The PDK used here is ASAP7 with modified .lib files: the timing, capacitance and power values were changed, while the .lef, .gds and wire RC files are unchanged. All results below are for the modified .lib, and differ from what the original PDK gives.

## config.mk

```make
export PLATFORM = asap7
export DESIGN_NAME = insertion_sort_pack
export DESIGN_NICKNAME = d
export VERILOG_FILES = /design/src/rtl/insertion_sort_pack.sv
export SDC_FILE = /design/constraint.sdc
export NUM_CORES = 1
export LEC_CHECK = 0
export BC_NLDM_LIB_FILES = /design/modified/asap7sc7p5t_AO_RVT_FF_nldm_211120.lib /design/modified/asap7sc7p5t_INVBUF_RVT_FF_nldm_220122.lib /design/modified/asap7sc7p5t_OA_RVT_FF_nldm_211120.lib /design/modified/asap7sc7p5t_SIMPLE_RVT_FF_nldm_211120.lib /design/modified/asap7sc7p5t_SEQ_RVT_FF_nldm_220123.lib
export CAP_MARGIN = 20
export CELL_PAD_IN_SITES_DETAIL_PLACEMENT = 0
export CELL_PAD_IN_SITES_GLOBAL_PLACEMENT = 1
export CORE_AREA = 1 1 11.3 15.6
export CORNER = BC
export CTS_CLUSTER_DIAMETER = 50
export CTS_CLUSTER_SIZE = 10
export DETAILED_ROUTE_END_ITERATION = 16
export DIE_AREA = 0 0 12.3 16.6
export DONT_BUFFER_PORTS = 1
export PLACE_DENSITY = 0.95
export SYNTH_ARGS = -nofsm -noshare
export SYNTH_HDL_FRONTEND = slang
export SYNTH_SLANG_ARGS = --single-unit
```

## constraint.sdc

```tcl
# times in ps, capacitances in fF
create_clock -name clk -period 830 [get_ports clk]
set_input_delay 41.5 -clock clk [delete_from_list [all_inputs] [get_ports clk]]
set_output_delay 41.5 -clock clk [all_outputs]
set_load 1 [all_outputs]
```

## src/rtl/insertion_sort_pack.sv

```systemverilog
// insertion_sort_pack: sorts blocks of NUM_ELEMS unsigned words with an
// insertion-sort register array, then packs each sorted block into one wide
// AXI-Stream beat (element i, the i-th smallest, at [i*DATA_WIDTH +: DATA_WIDTH]).
// Fill and drain of the sort array do not overlap; the pack stage can accept a
// new beat in the same cycle its output is taken.
module insertion_sort_pack #(
    parameter int DATA_WIDTH = 8,
    parameter int ADDR_WIDTH = 2
) (
    input  logic                                     clk,
    input  logic                                     rst,
    input  logic                                     src_tvalid,
    output logic                                     src_tready,
    input  logic [DATA_WIDTH-1:0]                    src_tdata,
    input  logic                                     src_tlast,
    output logic                                     dest_tvalid,
    input  logic                                     dest_tready,
    output logic [(2**ADDR_WIDTH)*DATA_WIDTH-1:0]    dest_tdata,
    output logic                                     dest_tlast
);

    localparam int NUM_ELEMS = 2**ADDR_WIDTH;
    localparam logic [ADDR_WIDTH-1:0] LAST_IDX = ADDR_WIDTH'(NUM_ELEMS - 1);

    // Block length is fixed, so the upstream last flag carries no information.
    logic unused_tlast;
    assign unused_tlast = src_tlast;

    // ------------------------------------------------------------------
    // Sort stage
    // ------------------------------------------------------------------
    typedef enum logic {
        S_FILL  = 1'b0,
        S_DRAIN = 1'b1
    } sort_state_t;

    sort_state_t           state;
    logic [DATA_WIDTH-1:0] slots     [NUM_ELEMS];
    logic [DATA_WIDTH-1:0] slots_ins [NUM_ELEMS];
    logic [NUM_ELEMS-1:0]  gt;
    logic [ADDR_WIDTH-1:0] count;

    // Internal stream between the sort and pack stages.
    logic                  sort_tvalid;
    logic                  sort_tready;
    logic [DATA_WIDTH-1:0] sort_tdata;
    logic                  sort_tlast;

    // Parallel compare of the new element against every occupied slot, and
    // the array contents after inserting it (larger values shift up one slot).
    always_comb begin
        // NOTE: every variable driven here gets a default first, so no path
        // leaves it unassigned and no latch is inferred.
        gt = '0;
        for (int i = 0; i < NUM_ELEMS; i++) begin
            slots_ins[i] = slots[i];
        end
        for (int i = 0; i < NUM_ELEMS; i++) begin
            gt[i] = (i < int'(count)) && (slots[i] > src_tdata);
        end
        // Occupied slots are sorted, so gt is a contiguous run ending at
        // count-1; the new element lands just below that run (after equals).
        if (gt[0] || (count == '0)) begin
            slots_ins[0] = src_tdata;
        end
        for (int i = 1; i < NUM_ELEMS; i++) begin
            if (gt[i-1]) begin
                slots_ins[i] = slots[i-1];
            end else if (gt[i] || (int'(count) == i)) begin
                slots_ins[i] = src_tdata;
            end
        end
    end

    // Sort FSM: fill the array one element per handshake, then drain it.
    always_ff @(posedge clk or negedge rst) begin
        if (!rst) begin
            state      <= S_FILL;
            count      <= '0;
            src_tready <= 1'b0;
            // NOTE: the slot array is reset too, so its contents are defined
            // from reset rather than left at power-up values.
            for (int i = 0; i < NUM_ELEMS; i++) begin
                slots[i] <= '0;
            end
        end else begin
            case (state)
                S_FILL: begin
                    src_tready <= 1'b1;
                    if (src_tvalid && src_tready) begin
                        slots <= slots_ins;
                        if (count == LAST_IDX) begin
                            state      <= S_DRAIN;
                            count      <= '0;
                            src_tready <= 1'b0;
                        end else begin
                            count <= count + 1'b1;
                        end
                    end
                end
                S_DRAIN: begin
                    src_tready <= 1'b0;
                    if (sort_tready) begin
                        if (count == LAST_IDX) begin
                            state      <= S_FILL;
                            count      <= '0;
                            src_tready <= 1'b1;
                        end else begin
                            count <= count + 1'b1;
                        end
                    end
                end
                default: begin
                    state      <= S_FILL;
                    count      <= '0;
                    src_tready <= 1'b0;
                end
            endcase
        end
    end

    // During drain, count walks slot 0 upward onto the internal stream.
    always_comb begin
        sort_tvalid = (state == S_DRAIN);
        sort_tdata  = slots[count];
        sort_tlast  = (count == LAST_IDX);
    end

    // ------------------------------------------------------------------
    // Pack stage
    // ------------------------------------------------------------------
    logic [NUM_ELEMS-1:0][DATA_WIDTH-1:0] pack_reg;
    logic [NUM_ELEMS-1:0][DATA_WIDTH-1:0] pack_next;
    logic [ADDR_WIDTH-1:0]                beat_cnt;
    logic                                 last_acc;

    assign sort_tready = !dest_tvalid || dest_tready;

    // Packing register with the current beat dropped into its slot.
    always_comb begin
        pack_next           = pack_reg;
        pack_next[beat_cnt] = sort_tdata;
    end

    // Collect NUM_ELEMS beats, then present them as one held output beat.
    always_ff @(posedge clk or negedge rst) begin
        if (!rst) begin
            pack_reg    <= '0;
            beat_cnt    <= '0;
            last_acc    <= 1'b0;
            dest_tvalid <= 1'b0;
            dest_tdata  <= '0;
            dest_tlast  <= 1'b0;
        end else begin
            if (dest_tvalid && dest_tready) begin
                dest_tvalid <= 1'b0;
            end
            if (sort_tvalid && sort_tready) begin
                pack_reg <= pack_next;
                if (beat_cnt == LAST_IDX) begin
                    dest_tdata  <= pack_next;
                    dest_tlast  <= last_acc || sort_tlast;
                    dest_tvalid <= 1'b1;
                    beat_cnt    <= '0;
                    last_acc    <= 1'b0;
                end else begin
                    beat_cnt <= beat_cnt + 1'b1;
                    last_acc <= last_acc || sort_tlast;
                end
            end
        end
    end

endmodule

```

## asap7_excerpts/config.mk

```make
# From asap7/config.mk (excerpt)
# The design's config.mk overrides what is set with ?=.
export DONT_USE_CELLS          = *x1p*_ASAP7* *xp*_ASAP7*
export DONT_USE_CELLS          += SDF* ICG*
export IO_PLACER_H             ?= M4
export IO_PLACER_V             ?= M5
export PLACE_DENSITY ?= 0.60
export MIN_ROUTING_LAYER       ?= M2
export MIN_CLK_ROUTING_LAYER   ?= M4
export MAX_ROUTING_LAYER       ?= M7
```

## asap7_excerpts/tech.lef

```lef
# From asap7/lef/asap7_tech_1x_201209.lef (excerpt)
LAYER M2
  TYPE ROUTING ;
  DIRECTION HORIZONTAL ;
  WIDTH 0.018 ;
  PITCH 0.045 0.036 ;
END M2
LAYER M3
  TYPE ROUTING ;
  DIRECTION VERTICAL ;
  PITCH 0.036 ;
  WIDTH 0.018 ;
END M3
LAYER M4
  TYPE ROUTING ;
  DIRECTION HORIZONTAL ;
  PITCH 0.048 ;
  WIDTH 0.024 ;
END M4
LAYER M5
  TYPE ROUTING ;
  DIRECTION VERTICAL ;
  PITCH 0.048 ;
  WIDTH 0.024 ;
END M5
LAYER M6
  TYPE ROUTING ;
  DIRECTION HORIZONTAL ;
  PITCH 0.064 ;
  WIDTH 0.032 ;
END M6
LAYER M7
  TYPE ROUTING ;
  DIRECTION VERTICAL ;
  PITCH 0.064 ;
  WIDTH 0.032 ;
  TYPE ROUTING ;
  DIRECTION VERTICAL ;
END M7
# From asap7/lef/asap7sc7p5t_28_R_1x_220121a.lef (excerpt)
SITE asap7sc7p5t
  CLASS CORE ;
  SIZE 0.054 BY 0.270 ;
END asap7sc7p5t
```

## asap7_excerpts/setRC.tcl

```tcl
# From asap7/setRC.tcl (excerpt)
# kohm/um and fF/um, for estimates until the routed wires are extracted.
set_layer_rc -layer M2 -resistance 4.62311E-02 -capacitance 1.84542E-01
set_layer_rc -layer M3 -resistance 3.63251E-02 -capacitance 1.53955E-01
set_layer_rc -layer M4 -resistance 2.03083E-02 -capacitance 1.89434E-01
set_layer_rc -layer M5 -resistance 1.93005E-02 -capacitance 1.71593E-01
set_layer_rc -layer M6 -resistance 1.18619E-02 -capacitance 1.76146E-01
set_layer_rc -layer M7 -resistance 1.25311E-02 -capacitance 1.47030E-01
set_wire_rc -signal -resistance 3.23151E-02 -capacitance 1.73323E-01
set_wire_rc -clock -resistance 5.13971E-02 -capacitance 1.44549E-01
```

## asap7_excerpts/modified/cells.lib

```liberty
/* Modified .lib (not the original ASAP7 values) */
/* An excerpt, not the whole library; the values are the modified ones that the flow read. Cells:
   for some kinds of gate, the type with the most instances after synthesis of the first run. It
   also covers part of the worst setup path after synthesis of the first run. Delay tables are given
   for some arcs of that path, cut to the rows and columns near its slews and loads. Of an arc's
   conditions, only those that set its delay on the path are kept. The other tables are samples, cut
   to their first index points. All files have the units and conditions of the first. Everything
   else is left out. */
/* /design/modified/asap7sc7p5t_AO_RVT_FF_nldm_211120.lib (modified) */
library (asap7sc7p5t_AO_RVT_FF_nldm_211120) {
  delay_model : table_lookup;
  capacitive_load_unit (1,ff);
  leakage_power_unit : "1pW";
  time_unit : "1ps";
  voltage_unit : "1V";
  nom_voltage : 0.77;
  lu_table_template (delay_template_7x7_x1) {
    variable_1 : input_net_transition;
    variable_2 : total_output_net_capacitance;
  }
  cell (AO21x1_ASAP7_75t_R) {
    area : 0.08748;
    leakage_power () {
      value : 52.4897;
    }
    pin (Y) {
      direction : output;
      function : "(A1 * A2) + (B)";
      max_capacitance : 46.08;
    }
    pin (A1) {
      direction : input;
      capacitance : 0.694409;
    }
    pin (A2) {
      direction : input;
      capacitance : 0.710274;
    }
    pin (B) {
      direction : input;
      capacitance : 0.710599;
    }
  }
  cell (AOI211x1_ASAP7_75t_R) {
    area : 0.17496;
    pin (Y) {
      direction : output;
      function : "(!A1 * !B * !C) + (!A2 * !B * !C)";
      max_capacitance : 46.08;
      timing () {
        related_pin : "A1";
        timing_sense : negative_unate;
        timing_type : combinational;
        cell_rise (delay_template_7x7_x1) {
          index_1 ("10, 20, 40");
          index_2 ("2.88, 5.76");
          values ( \
            "34.0405, 53.6166", \
            "37.35, 56.9459", \
            "42.8002, 63.2349" \
          );
        }
      }
    }
    pin (A1) {
      direction : input;
      capacitance : 1.02566;
    }
    pin (A2) {
      direction : input;
      capacitance : 1.11664;
    }
    pin (B) {
      direction : input;
      capacitance : 1.09208;
    }
    pin (C) {
      direction : input;
      capacitance : 1.18684;
    }
  }
}
/* /design/modified/asap7sc7p5t_INVBUF_RVT_FF_nldm_220122.lib (modified) */
library (asap7sc7p5t_INVBUF_RVT_FF_nldm_211120) {
  lu_table_template (delay_template_7x7_x1) {
    variable_1 : input_net_transition;
    variable_2 : total_output_net_capacitance;
  }
  cell (BUFx2_ASAP7_75t_R) {
    area : 0.0729;
    leakage_power () {
      value : 51.3174;
    }
    pin (Y) {
      direction : output;
      function : "A";
      max_capacitance : 92.16;
      timing () {
        related_pin : "A";
        timing_sense : positive_unate;
        timing_type : combinational;
        cell_rise (delay_template_7x7_x1) {
          index_1 ("5, 10");
          index_2 ("1.44, 2.88, 5.76");
          values ( \
            "13.3463, 15.7516, 20.0168", \
            "14.95, 17.3492, 21.6169" \
          );
        }
      }
    }
    pin (A) {
      direction : input;
      capacitance : 0.594353;
    }
  }
  cell (INVx1_ASAP7_75t_R) {
    area : 0.04374;
    leakage_power () {
      value : 24.136;
    }
    pin (Y) {
      direction : output;
      function : "!A";
      max_capacitance : 46.08;
      timing () {
        related_pin : "A";
        timing_sense : negative_unate;
        timing_type : combinational;
        cell_rise (delay_template_7x7_x1) {
          index_1 ("5, 10");
          index_2 ("0.72, 1.44, 2.88");
          values ( \
            "5.86879, 8.10032, 12.47", \
            "7.5389, 10.0005, 14.3505" \
          );
        }
      }
    }
    pin (A) {
      direction : input;
      capacitance : 0.526461;
    }
  }
}
/* /design/modified/asap7sc7p5t_OA_RVT_FF_nldm_211120.lib (modified) */
library (asap7sc7p5t_OA_RVT_FF_nldm_211120) {
  lu_table_template (delay_template_7x7_x1) {
    variable_1 : input_net_transition;
    variable_2 : total_output_net_capacitance;
  }
  power_lut_template (power_template_7x7_x1) {
    variable_1 : input_transition_time;
    variable_2 : total_output_net_capacitance;
  }
  cell (OA21x2_ASAP7_75t_R) {
    area : 0.10206;
    leakage_power () {
      value : 65.1162;
    }
    pin (Y) {
      direction : output;
      function : "(A1 * B) + (A2 * B)";
      max_capacitance : 92.16;
      internal_power () {
        related_pin : "B";
        when : "(!A1 * A2)";
        rise_power (power_template_7x7_x1) {
          index_1 ("5, 10");
          index_2 ("1.44, 2.88, 5.76");
          values ( \
            "0.119394, 0.124919, 0.131076", \
            "0.11615, 0.121308, 0.127793" \
          );
        }
      }
    }
    pin (A1) {
      direction : input;
      capacitance : 0.51942;
    }
    pin (A2) {
      direction : input;
      capacitance : 0.544732;
    }
    pin (B) {
      direction : input;
      capacitance : 0.53451;
    }
  }
  cell (OA222x2_ASAP7_75t_R) {
    area : 0.17496;
    pin (Y) {
      direction : output;
      function : "(A1 * B1 * C1) + (A1 * B1 * C2) + (A1 * B2 * C1) + (A1 * B2 * C2) + (A2 * B1 * C1) + (A2 * B1 * C2) + (A2 * B2 * C1) + (A2 * B2 * C2)";
      max_capacitance : 92.16;
      timing () {
        related_pin : "A2";
        timing_sense : positive_unate;
        timing_type : combinational;
        when : "(!A1 * !B1 * B2 * !C1 * C2)";
        cell_rise (delay_template_7x7_x1) {
          index_1 ("40, 80");
          index_2 ("1.44, 2.88");
          values ( \
            "41.0956, 44.7864", \
            "50.5433, 54.3101" \
          );
        }
      }
    }
    pin (A1) {
      direction : input;
      capacitance : 0.548392;
    }
    pin (A2) {
      direction : input;
      capacitance : 0.511863;
    }
    pin (B1) {
      direction : input;
      capacitance : 0.510828;
    }
    pin (B2) {
      direction : input;
      capacitance : 0.472567;
    }
    pin (C1) {
      direction : input;
      capacitance : 0.513776;
    }
    pin (C2) {
      direction : input;
      capacitance : 0.485729;
    }
  }
}
/* /design/modified/asap7sc7p5t_SIMPLE_RVT_FF_nldm_211120.lib (modified) */
library (asap7sc7p5t_SIMPLE_RVT_FF_nldm_250407) {
  lu_table_template (delay_template_7x7) {
    variable_1 : input_net_transition;
    variable_2 : total_output_net_capacitance;
  }
  power_lut_template (power_template_7x7) {
    variable_1 : input_transition_time;
    variable_2 : total_output_net_capacitance;
  }
  cell (AND2x2_ASAP7_75t_R) {
    area : 0.08748;
    cell_leakage_power : 53.0059;
    leakage_power () {
      value : 53.0059;
    }
    pin (Y) {
      direction : output;
      function : "(A * B)";
      max_capacitance : 92.16;
      timing () {
        related_pin : "A";
        timing_sense : positive_unate;
        timing_type : combinational;
        cell_rise (delay_template_7x7) {
          index_1 ("5, 10, 20");
          index_2 ("1.44, 2.88, 5.76");
          values ( \
            "17.7384, 20.7757, 26.0151", \
            "18.9223, 21.9568, 27.1893", \
            "21.0354, 24.0859, 29.3339" \
          );
        }
      }
    }
    pin (A) {
      direction : input;
      capacitance : 0.508974;
    }
    pin (B) {
      direction : input;
      capacitance : 0.51931;
    }
  }
  cell (MAJx2_ASAP7_75t_R) {
    area : 0.13122;
    cell_leakage_power : 80.7536;
    leakage_power () {
      value : 80.7536;
    }
    pin (Y) {
      direction : output;
      function : "(A * B) + (A * C) + (B * C)";
      max_capacitance : 92.16;
      timing () {
        related_pin : "A";
        timing_sense : positive_unate;
        timing_type : combinational;
        cell_rise (delay_template_7x7) {
          index_1 ("5, 10, 20");
          index_2 ("1.44, 2.88");
          values ( \
            "25.6211, 29.585", \
            "27.8478, 31.8056", \
            "32.2527, 36.1987" \
          );
        }
      }
    }
    pin (A) {
      direction : input;
      capacitance : 0.752501;
    }
    pin (B) {
      direction : input;
      capacitance : 1.4258;
    }
    pin (C) {
      direction : input;
      capacitance : 1.22785;
    }
  }
  cell (NAND2x1_ASAP7_75t_R) {
    area : 0.08748;
    cell_leakage_power : 62.7996;
    leakage_power () {
      value : 62.7996;
    }
    pin (Y) {
      direction : output;
      function : "(!A) + (!B)";
      max_capacitance : 46.08;
      timing () {
        related_pin : "A";
        timing_sense : negative_unate;
        timing_type : combinational;
        cell_rise (delay_template_7x7) {
          index_1 ("5, 10");
          index_2 ("0.72, 1.44");
          values ( \
            "7.75494, 9.7572", \
            "9.39398, 11.4082" \
          );
        }
      }
      internal_power () {
        related_pin : "B";
        rise_power (power_template_7x7) {
          index_1 ("5, 10, 20");
          index_2 ("0.72, 1.44");
          values ( \
            "0.155395, 0.169897", \
            "0.14173, 0.154312", \
            "0.136898, 0.144425" \
          );
        }
      }
    }
    pin (A) {
      direction : input;
      capacitance : 1.07898;
    }
    pin (B) {
      direction : input;
      capacitance : 1.08055;
    }
  }
  cell (NOR2x1_ASAP7_75t_R) {
    area : 0.08748;
    cell_leakage_power : 36.6983;
    leakage_power () {
      value : 36.6983;
    }
    pin (Y) {
      direction : output;
      function : "(!A * !B)";
      max_capacitance : 46.08;
      timing () {
        related_pin : "A";
        timing_sense : negative_unate;
        timing_type : combinational;
        cell_rise (delay_template_7x7) {
          index_1 ("5, 10, 20");
          index_2 ("0.72, 1.44, 2.88");
          values ( \
            "8.71783, 11.145, 15.8923", \
            "10.2837, 12.7884, 17.5594", \
            "12.3011, 15.2874, 20.5887" \
          );
        }
      }
    }
    pin (A) {
      direction : input;
      capacitance : 1.06765;
    }
    pin (B) {
      direction : input;
      capacitance : 1.08211;
    }
  }
  cell (OR3x1_ASAP7_75t_R) {
    area : 0.08748;
    cell_leakage_power : 40.7718;
    leakage_power () {
      value : 40.7718;
    }
    pin (Y) {
      direction : output;
      function : "(A) + (B) + (C)";
      max_capacitance : 46.08;
    }
    pin (A) {
      direction : input;
      capacitance : 0.542567;
    }
    pin (B) {
      direction : input;
      capacitance : 0.508945;
    }
    pin (C) {
      direction : input;
      capacitance : 0.536402;
    }
  }
  cell (OR4x1_ASAP7_75t_R) {
    area : 0.10206;
    pin (Y) {
      direction : output;
      function : "(A) + (B) + (C) + (D)";
      max_capacitance : 46.08;
      timing () {
        related_pin : "D";
        timing_sense : positive_unate;
        timing_type : combinational;
        cell_fall (delay_template_7x7) {
          index_1 ("5, 10, 20");
          index_2 ("0.72, 1.44, 2.88");
          values ( \
            "28.2799, 31.4742, 36.6989", \
            "29.1624, 32.3543, 37.5735", \
            "30.8342, 34.0349, 39.2539" \
          );
        }
      }
    }
    pin (A) {
      direction : input;
      capacitance : 0.545252;
    }
    pin (B) {
      direction : input;
      capacitance : 0.509325;
    }
    pin (C) {
      direction : input;
      capacitance : 0.508237;
    }
    pin (D) {
      direction : input;
      capacitance : 0.523268;
    }
  }
  cell (TIEHIx1_ASAP7_75t_R) {
    area : 0.04374;
    cell_leakage_power : 0.467017;
    leakage_power () {
      value : 0.467017;
    }
    pin (H) {
      direction : output;
      function : "1";
    }
  }
  cell (XNOR2x2_ASAP7_75t_R) {
    area : 0.16038;
    cell_leakage_power : 101.881;
    leakage_power () {
      value : 101.881;
    }
    pin (Y) {
      direction : output;
      function : "(A * B) + (!A * !B)";
      max_capacitance : 92.16;
      timing () {
        related_pin : "A";
        timing_sense : non_unate;
        timing_type : combinational;
        cell_rise (delay_template_7x7) {
          index_1 ("5, 10, 20");
          index_2 ("1.44, 2.88");
          values ( \
            "22.3941, 24.8429", \
            "23.642, 26.0966", \
            "25.8259, 28.2774" \
          );
        }
      }
    }
    pin (A) {
      direction : input;
      capacitance : 0.85497;
    }
    pin (B) {
      direction : input;
      capacitance : 0.801329;
    }
  }
}
/* /design/modified/asap7sc7p5t_SEQ_RVT_FF_nldm_220123.lib (modified) */
library (asap7sc7p5t_SEQ_RVT_FF_nldm_220123) {
  lu_table_template (delay_template_7x7) {
    variable_1 : input_net_transition;
    variable_2 : total_output_net_capacitance;
  }
  power_lut_template (passive_power_template_7x1) {
    variable_1 : input_transition_time;
  }
  cell (DFFASRHQNx1_ASAP7_75t_R) {
    area : 0.37908;
    leakage_power () {
      value : 184.951;
    }
    pin (QN) {
      direction : output;
      function : "IQN";
      max_capacitance : 46.08;
      timing () {
        related_pin : "CLK";
        timing_sense : non_unate;
        timing_type : rising_edge;
        cell_fall (delay_template_7x7) {
          index_1 ("5, 10");
          index_2 ("1.44, 2.88, 5.76");
          values ( \
            "45.2936, 52.3674, 63.1567", \
            "47.0152, 54.0898, 64.8759" \
          );
        }
      }
    }
    pin (CLK) {
      direction : input;
      capacitance : 0.4629;
      internal_power () {
        when : "(!D * !RESETN * !SETN * !QN)";
        rise_power (passive_power_template_7x1) {
          index_1 ("5, 10, 20");
          values ( \
            "0.2007, 0.197796, 0.194983" \
          );
        }
      }
    }
    pin (D) {
      direction : input;
      capacitance : 0.573555;
    }
    pin (RESETN) {
      direction : input;
      capacitance : 0.738676;
    }
    pin (SETN) {
      direction : input;
      capacitance : 1.0713;
    }
    ff (IQN,IQNN) {
      clear : "!SETN";
      clocked_on : "CLK";
      next_state : "!D";
      preset : "!RESETN";
    }
  }
}
```

Results with the modified .lib:
### The excerpt's cells in the synthesized netlist of the first run

Cells by type
* DFFASRHQNx1: count 97, area 36.771 µm²
* NAND2x1: count 76, area 6.648 µm²
* INVx1: count 74, area 3.237 µm²
* OA21x2: count 57, area 5.817 µm²
* AO21x1: count 29, area 2.537 µm²
* NOR2x1: count 26, area 2.274 µm²
* BUFx2: count 26, area 1.895 µm²
* OR3x1: count 22, area 1.925 µm²
* OA222x2: count 16, area 2.799 µm²
* XNOR2x2: count 14, area 2.245 µm²
* AND2x2: count 11, area 0.962 µm²
* OR4x1: count 7, area 0.714 µm²
* MAJx2: count 6, area 0.787 µm²
* AOI211x1: count 3, area 0.525 µm²
* TIEHIx1: count 1, area 0.044 µm²
* other types (21): count 95, area 11.868 µm²
* all cells: count 560, area 81.050 µm²

### Cell delays on the worst setup path before layout of the first run

No wires, ideal clock.

* kind: reg2reg
* clock arrival at the launching flip-flop: 0.0 ps

Arc by arc
* DFFASRHQNx1: timing arc CLK to QN, transitions rise to fall, input transition 0.0 ps, load 3.88 fF, cell delay 54.4 ps, arrival at the output 54.4 ps
* OA211x2: timing arc C to Y, transitions fall to fall, input transition 35.3 ps, load 0.52 fF, cell delay 42.6 ps, arrival at the output 97.0 ps
* OR4x1: timing arc D to Y, transitions fall to fall, input transition 10.9 ps, load 0.69 fF, cell delay 29.2 ps, arrival at the output 126.2 ps
* AO21x2: timing arc A1 to Y, transitions fall to fall, input transition 10.8 ps, load 1.71 fF, cell delay 35.3 ps, arrival at the output 161.5 ps
* AO21x1: timing arc A1 to Y, transitions fall to fall, input transition 16.0 ps, load 1.50 fF, cell delay 35.7 ps, arrival at the output 197.2 ps
* AOI211x1: timing arc A1 to Y, transitions fall to rise, input transition 19.8 ps, load 4.04 fF, cell delay 45.2 ps, arrival at the output 242.3 ps
* OA222x2: timing arc A2 to Y, transitions rise to rise, input transition 75.1 ps, load 0.57 fF, cell delay 47.1 ps, arrival at the output 289.5 ps

* data arrival time: 289.5 ps
* required time: 813.1 ps
* slack: 523.6 ps

Results with the modified .lib:
==> run summary, run 1 <==
Starting density of the core -> 55.20%
Max-slew violations -> 0
Core Area -> 146.8 sq um
Antenna Diode Count -> 0
CTS root buf -> BUFx4
Num CTS Buffers -> 9
Crit path buffers/inverters -> 0
RSZ-0062 raised after global routing -> no
Pwr dens -> 8556 nW/um^2
Post-synthesis instance total -> 560
Clock tree buffer depth -> 2
# H-tree levels -> 3
I/O pins -> 48
Share of cells above drive strength 1 -> 26.83%
Final setup fails -> 0
CP top delay family -> compound AO/OA/AOI/OAI gates
Slew @ Worst Pin -> 233.8 ps
Crit Path Class -> reg -> reg
Routed wl M3 -> 789 microns
Cell Rows -> 53
Fin. Hold Viols -> 4
Synth Cell Area -> 81.05 sq um
CP Launch Point -> slots[29]
Drt first-iter violations -> 134
Clock input transition at the sequential cells of the worst setup and hold paths -> 23 ps
Layout Cells excl Fill -> 747
Avg Synthesized Cell Area -> 0.1447 sq um
WL M2 -> 471 microns
Peak supply drop -> 0.002828 V
Max Cap Viol -> 0
Number of global-route vias before repair -> 4632
Net Sw Power -> 0.0003714 W
Worst path slowest cell -> AO21x1
Die Y -> 16.60 microns
Netlist cell types -> 36
Cell Chain, Critical Path -> AND2x2 > OR5x1 > AO21x2 > AO21x1 > AOI21x1 > OA21x2
# DRC -> 0
Via-per-instance ratio -> 6.901
Die Span X -> 12.30 microns
M4 WL post-DR -> 139 microns
PortBufs -> 0
Pre-antenna DRT Iters -> 4
Critical path endpoint category -> register
WP data required -> 866 ps
Grt ovf -> 0
Filler cell count -> 701
Worst Hold Class -> in -> async
#FFs+latches synth -> 97
Power Internal -> 0.0003810 W
Critical path arrival -> 420 ps
Routed wire per std cell -> 1.916 microns
Worst R2R Start -> slots[29]
Max incr delay on CP -> 80 ps
Worst clock skew -> 3.935 ps
DP HPWL -> 1.055 mm
Pin count of the biggest net entering global routing -> 98
Placed Instances -> 728
Routed WL -> 1.431 mm
Post-synthesis sequential area ratio -> 45.37%
Area grow syn2layout -> 8.491%
Final critical-path share of the clock period -> 46.20%
Clk pwr share -> 11.3%
Clock sink count -> 97
DRT antenna net count -> 0
DR top layer -> M5
Maximum clock rate -> 2608 MHz
GRT Util Overall -> 8.535%
Hold buffers post-CTS -> 3
Sequential power share -> 34.7%
Failing checks -> negative hold slack
Hold slack -> -0.6101 ps
Vias -> 5155
CP max FO -> 9
Logic pwr share -> 54.0%
Headroom to the max-slew limit -> 26.93%
Routability cong. -> 0.5488
Fraction of power spent switching nets -> 49.36%
Pleak -> 31.57 nW
Worst setup SP type -> register
Fin crit period -> 383.5 ps
Post-Route Setup TNS -> 0 ps
First-pass GRT wire length -> 2.273 mm
Yosys warns -> 1
Worst-skew pair later-pin latency -> 51 ps
Final Net Count -> 649
Setup Fix Bufs, Post-CTS -> 0
Status -> complete, but fails checks
Die area -> 204.2 sq um
CTS tree -> built
[cell usage in the layout (no fill, tap or decap), types with 7 or more instances in the layout]
cell / Yosys / layout
OA211x2: 11 / 11
AOI21x1: 11 / 11
BUFx4: 0 / 9
INVx1: 74 / 75
TIEHIx1: 1 / 97
AND2x2: 11 / 11
AND3x1: 11 / 11
OA222x2: 16 / 16
NAND2x1: 76 / 76
OR3x1: 22 / 22
OR2x2: 16 / 16
XNOR2x2: 14 / 14
AO211x2: 8 / 8
AO21x1: 29 / 29
DFFASRHQNx1: 97 / 97
OR4x1: 7 / 7
OA21x2: 57 / 57
NOR2x1: 26 / 25
[power groups by stage]
stage	combinational [W]	sequential, W	clock [W]
5_1_grt	0.000428	0.000267	0.0000908
3_3_place_gp	0.000394	0.000263	0
2_1_floorplan	0.000367	0.000253	0
6_report	0.000406	0.000261	0.0000853
4_1_cts	0.000407	0.000261	0.0000861
3_5_place_dp	0.000402	0.000264	0
[path summary, 6_finish.rpt]
check	endpoint	slack (ps)	cells past startpoint
worst max-delay path	slots[31]	447	6
worst min-delay path	dest_tdata[1]	-0.6	2
worst max register to register	slots[31]	447	6
worst min register to register	dest_tdata[27]	51	1
max in group asynchronous	slots[0]	781	2
min in group clk	slots[0]	8	2
[area by class of cell]
| class | instances | area, sq um | share of cell area [%] |
|---|---|---|---|
| inverter | 74 | 3.237 | 3.681 |
| timing repair buffer | 4 | 0.4082 | 0.4643 |
| multi-input combinational | 353 | 38.17 | 43.41 |
| tie | 97 | 4.243 | 4.825 |
| sequential | 97 | 36.77 | 41.82 |
| clock inverter | 7 | 1.094 | 1.244 |
| clock buffer | 9 | 0.9185 | 1.045 |
| tap | 106 | 3.091 | 3.515 |
[routing by layer]
metal / global-route usage, % / vias up
M1: - / 1915
M2: 18.03 / 2908
M3: 19.36 / 305
M4: 1.655 / 27
M5: 2.141 / 0
M6: 0 / 0
M7: 0 / -
[cells in the mapped netlist, drive strengths merged]
| master | number | area share (%) |
|---|---|---|
| OA22 | 3 | 0.54 |
| NOR2 | 26 | 2.8 |
| AND4 | 1 | 0.13 |
| AO22 | 1 | 0.16 |
| OA211 | 11 | 1.6 |
| XNOR2 | 20 | 4.1 |
| DFFASRHQN | 97 | 45 |
| OA222 | 16 | 3.5 |
| OR3 | 22 | 2.4 |
| AOI21 | 11 | 1.6 |
| INV | 74 | 4.0 |
| OAI22 | 1 | 0.18 |
| MAJ | 6 | 0.97 |
| XOR2 | 1 | 0.20 |
| OA31 | 2 | 0.54 |
| AND2 | 11 | 1.2 |
| OR5 | 5 | 0.72 |
| TIEHI | 1 | 0.054 |
| OAI21 | 2 | 0.29 |
| AO21 | 32 | 3.5 |
| BUF | 35 | 3.6 |
| OR2 | 18 | 2.0 |
| OR4 | 8 | 1.0 |
| OA21 | 57 | 7.2 |
| AO211 | 8 | 2.3 |
| AND3 | 11 | 1.2 |
| NAND2 | 77 | 8.4 |
| AOI211 | 3 | 0.65 |
[metrics by stage]
| stage | util, % | hold slack [ps] | instance area (sq um) | power [W] | worst slack (ps) |
|---|---|---|---|---|---|
| after floorplan | - | 22.57 | 85.25 | 0.0006193 | 523.6 |
| final | 59.89 | -0.6101 | 87.93 | 0.0007523 | 446.5 |
| after global routing | 59.89 | 1.732 | 87.93 | 0.0007858 | 437.9 |
| after detailed placement | 58.30 | 26.34 | 85.60 | 0.0006659 | 453.0 |
| after CTS | 59.89 | 5.010 | 87.93 | 0.0007540 | 448.6 |
| after global placement | 58.30 | 26.11 | 85.60 | 0.0006570 | 457.4 |
[cell families after synthesis]
kind of cell,count (synthesis),synth area share [%]
other,1,0.05397
adders and majority gates,6,0.9714
DFF,97,45.37
and+or+nand+nor,179,19.82
buffers and inverters,109,7.555
AOI/OAI and AO/OA,147,21.96
xor gates and xnor gates,21,4.263
No activity file was read; power rests on OpenSTA's default activity.
==> inputs of run 2 (changes only) <==
--- a/config.mk
+++ b/config.mk
@@ -9,14 +9,14 @@
 export CAP_MARGIN = 20
 export CELL_PAD_IN_SITES_DETAIL_PLACEMENT = 0
 export CELL_PAD_IN_SITES_GLOBAL_PLACEMENT = 1
-export CORE_AREA = 1 1 11.3 15.6
+export CORE_AREA = 1 1 11.7 16.1
 export CORNER = BC
 export CTS_CLUSTER_DIAMETER = 50
 export CTS_CLUSTER_SIZE = 10
 export DETAILED_ROUTE_END_ITERATION = 16
-export DIE_AREA = 0 0 12.3 16.6
+export DIE_AREA = 0 0 12.7 17.1
 export DONT_BUFFER_PORTS = 1
-export PLACE_DENSITY = 0.95
+export PLACE_DENSITY = 0.92
 export SYNTH_ARGS = -nofsm -noshare
 export SYNTH_HDL_FRONTEND = slang
 export SYNTH_SLANG_ARGS = --single-unit
==> constraint.sdc (replaced) <==
# times in ps, capacitances in fF
create_clock -name clk -period 370 [get_ports clk]
set_input_delay 18.5 -clock clk [delete_from_list [all_inputs] [get_ports clk]]
set_output_delay 18.5 -clock clk [all_outputs]
set_load 1 [all_outputs]
Results with the modified .lib:
==> run summary, run 2 (same netlist as run 1, synthesis figures left out) <==
CTS root buf -> BUFx4
Status -> complete, no violations
Die area -> 217.2 sq um (+6.4%)
GRT Util Overall -> 8.511% (-0.024 points)
Fraction of power spent switching nets -> 49.55% (+0.19 points)
Most frequent cells in the layout -> DFFASRHQNx1, TIEHIx1, NAND2x1, INVx1, OA21x2
Grt ovf -> 0 (unchanged)
Share of cells above drive strength 1 -> 29.69% (+2.9 points)
Final Net Count -> 675 (+4.0%)
Final setup fails -> 0 (unchanged)
Pin count of the biggest net entering global routing -> 98 (unchanged)
Final critical-path share of the clock period -> 94.04% (+48 points)
Worst setup SP type -> register
Area grow syn2layout -> 11.30%
Pwr dens -> 18960 nW/um^2 (+120%)
Fin. Hold Viols -> 0 (-4)
Number of global-route vias before repair -> 4915 (+6.1%)
Routability cong. -> 0.5428 (-1.1%)
RSZ-0062 raised after global routing -> no
Critical path endpoint category -> register
Setup WS post-layout -> 22.07 ps (-424.5 ps)
Die Y -> 17.10 microns (+3.0%)
Routed WL -> 1.534 mm (+7.2%)
Peak supply drop -> 0.007285 V (+160%)
WL M2 -> 509 microns (+8.1%)
Sequential power share -> 33.9% (-0.8 points)
Max-slew violations -> 0 (unchanged)
DRT antenna net count -> 0 (unchanged)
Die Span X -> 12.70 microns (+3.3%)
Routed wl M3 -> 848 microns (+7.5%)
Logic pwr share -> 54.8% (+0.8 points)
Headroom to the max-slew limit -> 43.33% (+16 points)
Post-Route Setup TNS -> 0 ps (unchanged)
M4 WL post-DR -> 145 microns (+4.3%)
Fin crit period -> 347.9 ps (-35.54 ps)
PnR Total Power -> 0.001711 W (+130%)
Placed Instances -> 739 (+1.5%)
Crit Path Class -> reg -> reg
Clk pwr share -> 11.3% (about the same)
Maximum clock rate -> 2874 MHz (+10%)
Worst R2R Start -> slots[21]
R2R Setup Slk -> 22 ps (-424 ps)
Filler cell count -> 794 (+13%)
Max Cap Viol -> 0 (unchanged)
Hold Startpoint -> src_tdata[1]
I/O pins -> 48 (unchanged)
Worst-skew pair later-pin latency -> 52 ps (about the same)
Reg2reg path depth -> 6 (unchanged)
PortBufs -> 0 (unchanged)
Routed wire per std cell -> 1.974 microns (+3.1%)
Worst reg2reg endpoint -> slots[13]
Core Area -> 158.0 sq um (+7.6%)
Cell Rows -> 55 (+3.8%)
Pleak -> 32.74 nW (+3.7%)
Net Sw Power -> 0.0008477 W (+130%)
Hold depth -> 3
Setup Fix Bufs, Post-CTS -> 0 (unchanged)
Starting density of the core -> 51.31% (-3.9 points)
Pre-antenna DRT Iters -> 3 (-1)
# H-tree levels -> 3 (unchanged)
Antenna Diode Count -> 0 (unchanged)
Clock input transition at the sequential cells of the worst setup and hold paths -> 24 ps (about the same)
CP max FO -> 8 (-1)
Clock sink count -> 97 (unchanged)
Slew @ Worst Pin -> 181.3 ps (-52.49 ps)
Via-per-instance ratio -> 6.875 (-0.37%)
Worst clock skew -> 4.121 ps (+0.1863 ps)
Num CTS Buffers -> 9 (unchanged)
WP data required -> 406 ps (-460 ps)
Power Internal -> 0.0008630 W (+130%)
Worst Hold Class -> in -> reg
Hold Crit Endpoint -> slots[25]
Clock tree buffer depth -> 2 (unchanged)
CTS tree -> built
Vias -> 5342 (+3.6%)
DP HPWL -> 1.106 mm (+4.8%)
Layout Cells excl Fill -> 777 (+4.0%)
Drt first-iter violations -> 84 (-37%)
First-pass GRT wire length -> 2.435 mm (+7.1%)
Setup Slack @ Placement -> 29.00 ps (-424.0 ps)
# DRC -> 0 (unchanged)
Critical path arrival -> 384 ps (-35 ps)
run 2: worst max-delay path by stage:
stage	from	to	slack, ps
floorplan	slots[16]	slots[10]	64
global placement	slots[23]	slots[12]	39
detailed placement	slots[21]	slots[13]	29
CTS	slots[21]	slots[13]	25
global route	slots[21]	slots[11]	15
finish	slots[21]	slots[13]	22
run 2: power groups by stage:
stage	Combinational, W	Clock (W)	Sequential [W]
6_report	0.000937	0.000193	0.000580
5_1_grt	0.000986	0.000205	0.000593
4_1_cts	0.000938	0.000194	0.000581
3_5_place_dp	0.000917	0	0.000588
3_3_place_gp	0.000900	0	0.000583
2_1_floorplan	0.000823	0	0.000567
run 2: critical path, stage by stage (launching register included):
cell and delay, ps:
DFFASRHQNx1 68, AND2x2 31, OR5x1 35, AO21x2 41, AO21x1 37, AOI211x1 62
OA222x2 56
run 2: through the flow:
stage | hold slack [ps] | area (sq um) | utilization [%]
after floorplan | -0.4320 | 85.25 | -
after detailed placement | 4.292 | 86.39 | 54.68
after global routing | 1.660 | 90.21 | 57.10
after CTS | 0.03136 | 90.06 | 57.01
after global placement | 6.848 | 86.39 | 54.68
final | 3.831 | 90.21 | 57.10
run 2: what timing repair did:
action / in CTS / in global routing
endpoints found under the hold margin: 131 / 4
hold buffers: 20 / 2
endpoints found under the setup margin: 0 / 0
run 2: cell type report:
class | instances | area [sq um] | share of cell area, %
Multi-Input combinational cell | 353 | 38.17 | 42.31
Sequential cell | 97 | 36.77 | 40.76
Tie cell | 97 | 4.243 | 4.703
Inverter | 74 | 3.237 | 3.588
Tap cell | 110 | 3.208 | 3.556
Timing Repair Buffer | 30 | 2.566 | 2.845
Clock inverter | 7 | 1.094 | 1.212
Clock buffer | 9 | 0.9185 | 1.018
run 2: per-layer routing:
metal	vias up	part of all wire, %	global-route usage [%]
M1	1968	-	-
M2	3020	33	18.16
M3	313	55	19.13
M4	41	9.5	2.055
M5	0	2.0	1.826
M6	0	0	0
M7	-	0	0
==> inputs of run 3 (changes only) <==
==> constraint.sdc (replaced) <==
# times in ps, capacitances in fF
create_clock -name clk -period 386 [get_ports clk]
set_input_delay 19.3 -clock clk [delete_from_list [all_inputs] [get_ports clk]]
set_output_delay 19.3 -clock clk [all_outputs]
set_load 1 [all_outputs]
Results with the modified .lib:
==> run summary, run 3 (same netlist as run 1, synthesis figures left out) <==
Share of cells above drive strength 1 -> 29.31% (-0.38 points)
Grt ovf -> 0 (unchanged)
Drt first-iter violations -> 170 (+100%)
Die Y -> 17.10 microns (unchanged)
Pleak -> 32.33 nW (-1.2%)
Final setup fails -> 0 (unchanged)
Worst setup SP type -> register
Clock input transition at the sequential cells of the worst setup and hold paths -> 22 ps (-2 ps)
Worst Hold Class -> in -> async
Pre-antenna DRT Iters -> 3 (unchanged)
GRT Util Overall -> 8.548% (+0.037 points)
I/O pins -> 48 (unchanged)
Cell Chain, Critical Path -> OA211x2 > OR4x1 > AO21x2 > AO21x1 > AOI211x1 > OA222x2
Maximum clock rate -> 2886 MHz (+0.40%)
Worst clock skew -> 3.801 ps (-0.3198 ps)
Slew @ Worst Pin -> 173.7 ps (-7.612 ps)
Pin count of the biggest net entering global routing -> 98 (unchanged)
Num CTS Buffers -> 9 (unchanged)
First-pass GRT wire length -> 2.439 mm (+0.16%)
Clock sink count -> 97 (unchanged)
Status -> complete, but fails checks
Area grow syn2layout -> 10.92%
DRT antenna net count -> 0 (unchanged)
Routed wire per std cell -> 1.987 microns (+0.65%)
Failing checks -> negative hold slack
Max-slew violations -> 0 (unchanged)
Filler cell count -> 804 (+1.3%)
Via-per-instance ratio -> 6.838 (-0.54%)
Die Span X -> 12.70 microns (unchanged)
Peak supply drop -> 0.005887 V (-19%)
RSZ-0062 raised after global routing -> no
Number of global-route vias before repair -> 4825 (-1.8%)
Pwr dens -> 18180 nW/um^2 (-4.2%)
Fin. Hold Viols -> 2 (+2)
Setup Fix Bufs, Post-CTS -> 0 (unchanged)
Worst path slowest cell -> DFFASRHQNx1
Crit Path Class -> reg -> reg
PortBufs -> 0 (unchanged)
Cell Rows -> 55 (unchanged)
Routability cong. -> 0.5451 (+0.42%)
M4 WL post-DR -> 144 microns (-0.69%)
Max Cap Viol -> 0 (unchanged)
Most frequent cells in the layout -> DFFASRHQNx1, TIEHIx1, NAND2x1, INVx1, OA21x2
DP HPWL -> 1.104 mm (-0.14%)
Core Area -> 158.0 sq um (unchanged)
Final critical-path share of the clock period -> 89.78% (-4.3 points)
Final Net Count -> 671 (-0.59%)
Post-Route Setup TNS -> 0 ps (unchanged)
Area taken by multi-input logic gates -> 38.17 sq um (unchanged)
Hold slack -> -3.737 ps (-7.568 ps)
Routed WL -> 1.534 mm (unchanged)
Routed wl M3 -> 855 microns (+0.83%)
CTS tree -> built
Max incr delay on CP -> 65 ps (-3 ps)
Clock tree buffer depth -> 2 (unchanged)
Worst-skew pair later-pin latency -> 51 ps (about the same)
Critical path arrival -> 382 ps (-2 ps)
CP max FO -> 8 (unchanged)
Headroom to the max-slew limit -> 45.71% (+2.4 points)
Starting density of the core -> 51.31% (unchanged)
# H-tree levels -> 3 (unchanged)
Register area -> 36.77 sq um (unchanged)
Critical path endpoint category -> register
Fin crit period -> 346.5 ps (-1.389 ps)
Antenna Diode Count -> 0 (unchanged)
# DRC -> 0 (unchanged)
WL M2 -> 508 microns (-0.20%)
Vias -> 5279 (-1.2%)
Die area -> 217.2 sq um (unchanged)
WP data required -> 422 ps (+15 ps)
CTS root buf -> BUFx4
==> run 3: cell count changes in the layout (fill, tap and decap cells not counted), sizes merged <==
| cell | before | now |
|---|---|---|
| BUF | 39 | 36 |
| INV | 79 | 77 |
==> run 3: timing repair <==
action                     4_1_cts  5_1_grt
hold endpoints to repair       128        6
setup endpoints to repair        0        0
hold buffers                    14        5
==> run 3: final cells by class <==
type,instances,share of cell area (%)
flip-flops and latches,97,40.90
clock inverters,5,1.087
repair buffers,26,2.449
clock buffers,10,1.216
multi-input cells,353,42.46
well taps,110,3.568
tie cells,97,4.719
inverters,74,3.600
==> run 3: path summary, 6_finish.rpt <==
check	start	endpoint	slack (ps)	cells after the start
max in group asynchronous	rst	slots[3]	332	3
worst max register to register	slots[16]	slots[15]	39	6
min in group clk	dest_tready	dest_tvalid	2	4
worst max-delay path	slots[16]	slots[15]	39	6
worst min register to register	dest_tdata[24]	dest_tdata[24]	52	1
worst min-delay path	rst	dest_tdata[1]	-4	3
==> run 3: metrics by stage <==
| stage | util, % | cells | instance area, sq um | power, W | worst slack, ps |
|---|---|---|---|---|---|
| floorplan | - | 656 | 85.25 | 0.001332 | 79.64 |
| global placement | 54.59 | 738 | 86.24 | 0.001420 | 53.16 |
| detailed placement | 54.59 | 738 | 86.24 | 0.001441 | 44.71 |
| CTS | 56.68 | 767 | 89.54 | 0.001635 | 40.47 |
| global route | 56.91 | 772 | 89.90 | 0.001706 | 33.04 |
| finish | 56.91 | 772 | 89.90 | 0.001634 | 39.46 |
==> run 3: critical path, delay by kind of cell (launching register included) <==
kind	cells	cell delay, ps
flops	1	65
simple gates	1	30
compound gates	5	234
==> run 3: per-layer routing <==
metal	track usage (%)	share of wire, %
M7	0	0
M6	0	0
M5	1.753	1.7
M4	2.236	9.4
M3	19.13	56
M2	18.23	33
==> run 3: power by group <==
part	leakage, nW	switching (W)	internal, W
sequential	11.6	0.000158	0.000404
combinational	20.0	0.000520	0.000369
clock	0.822	0.000127	0.0000560
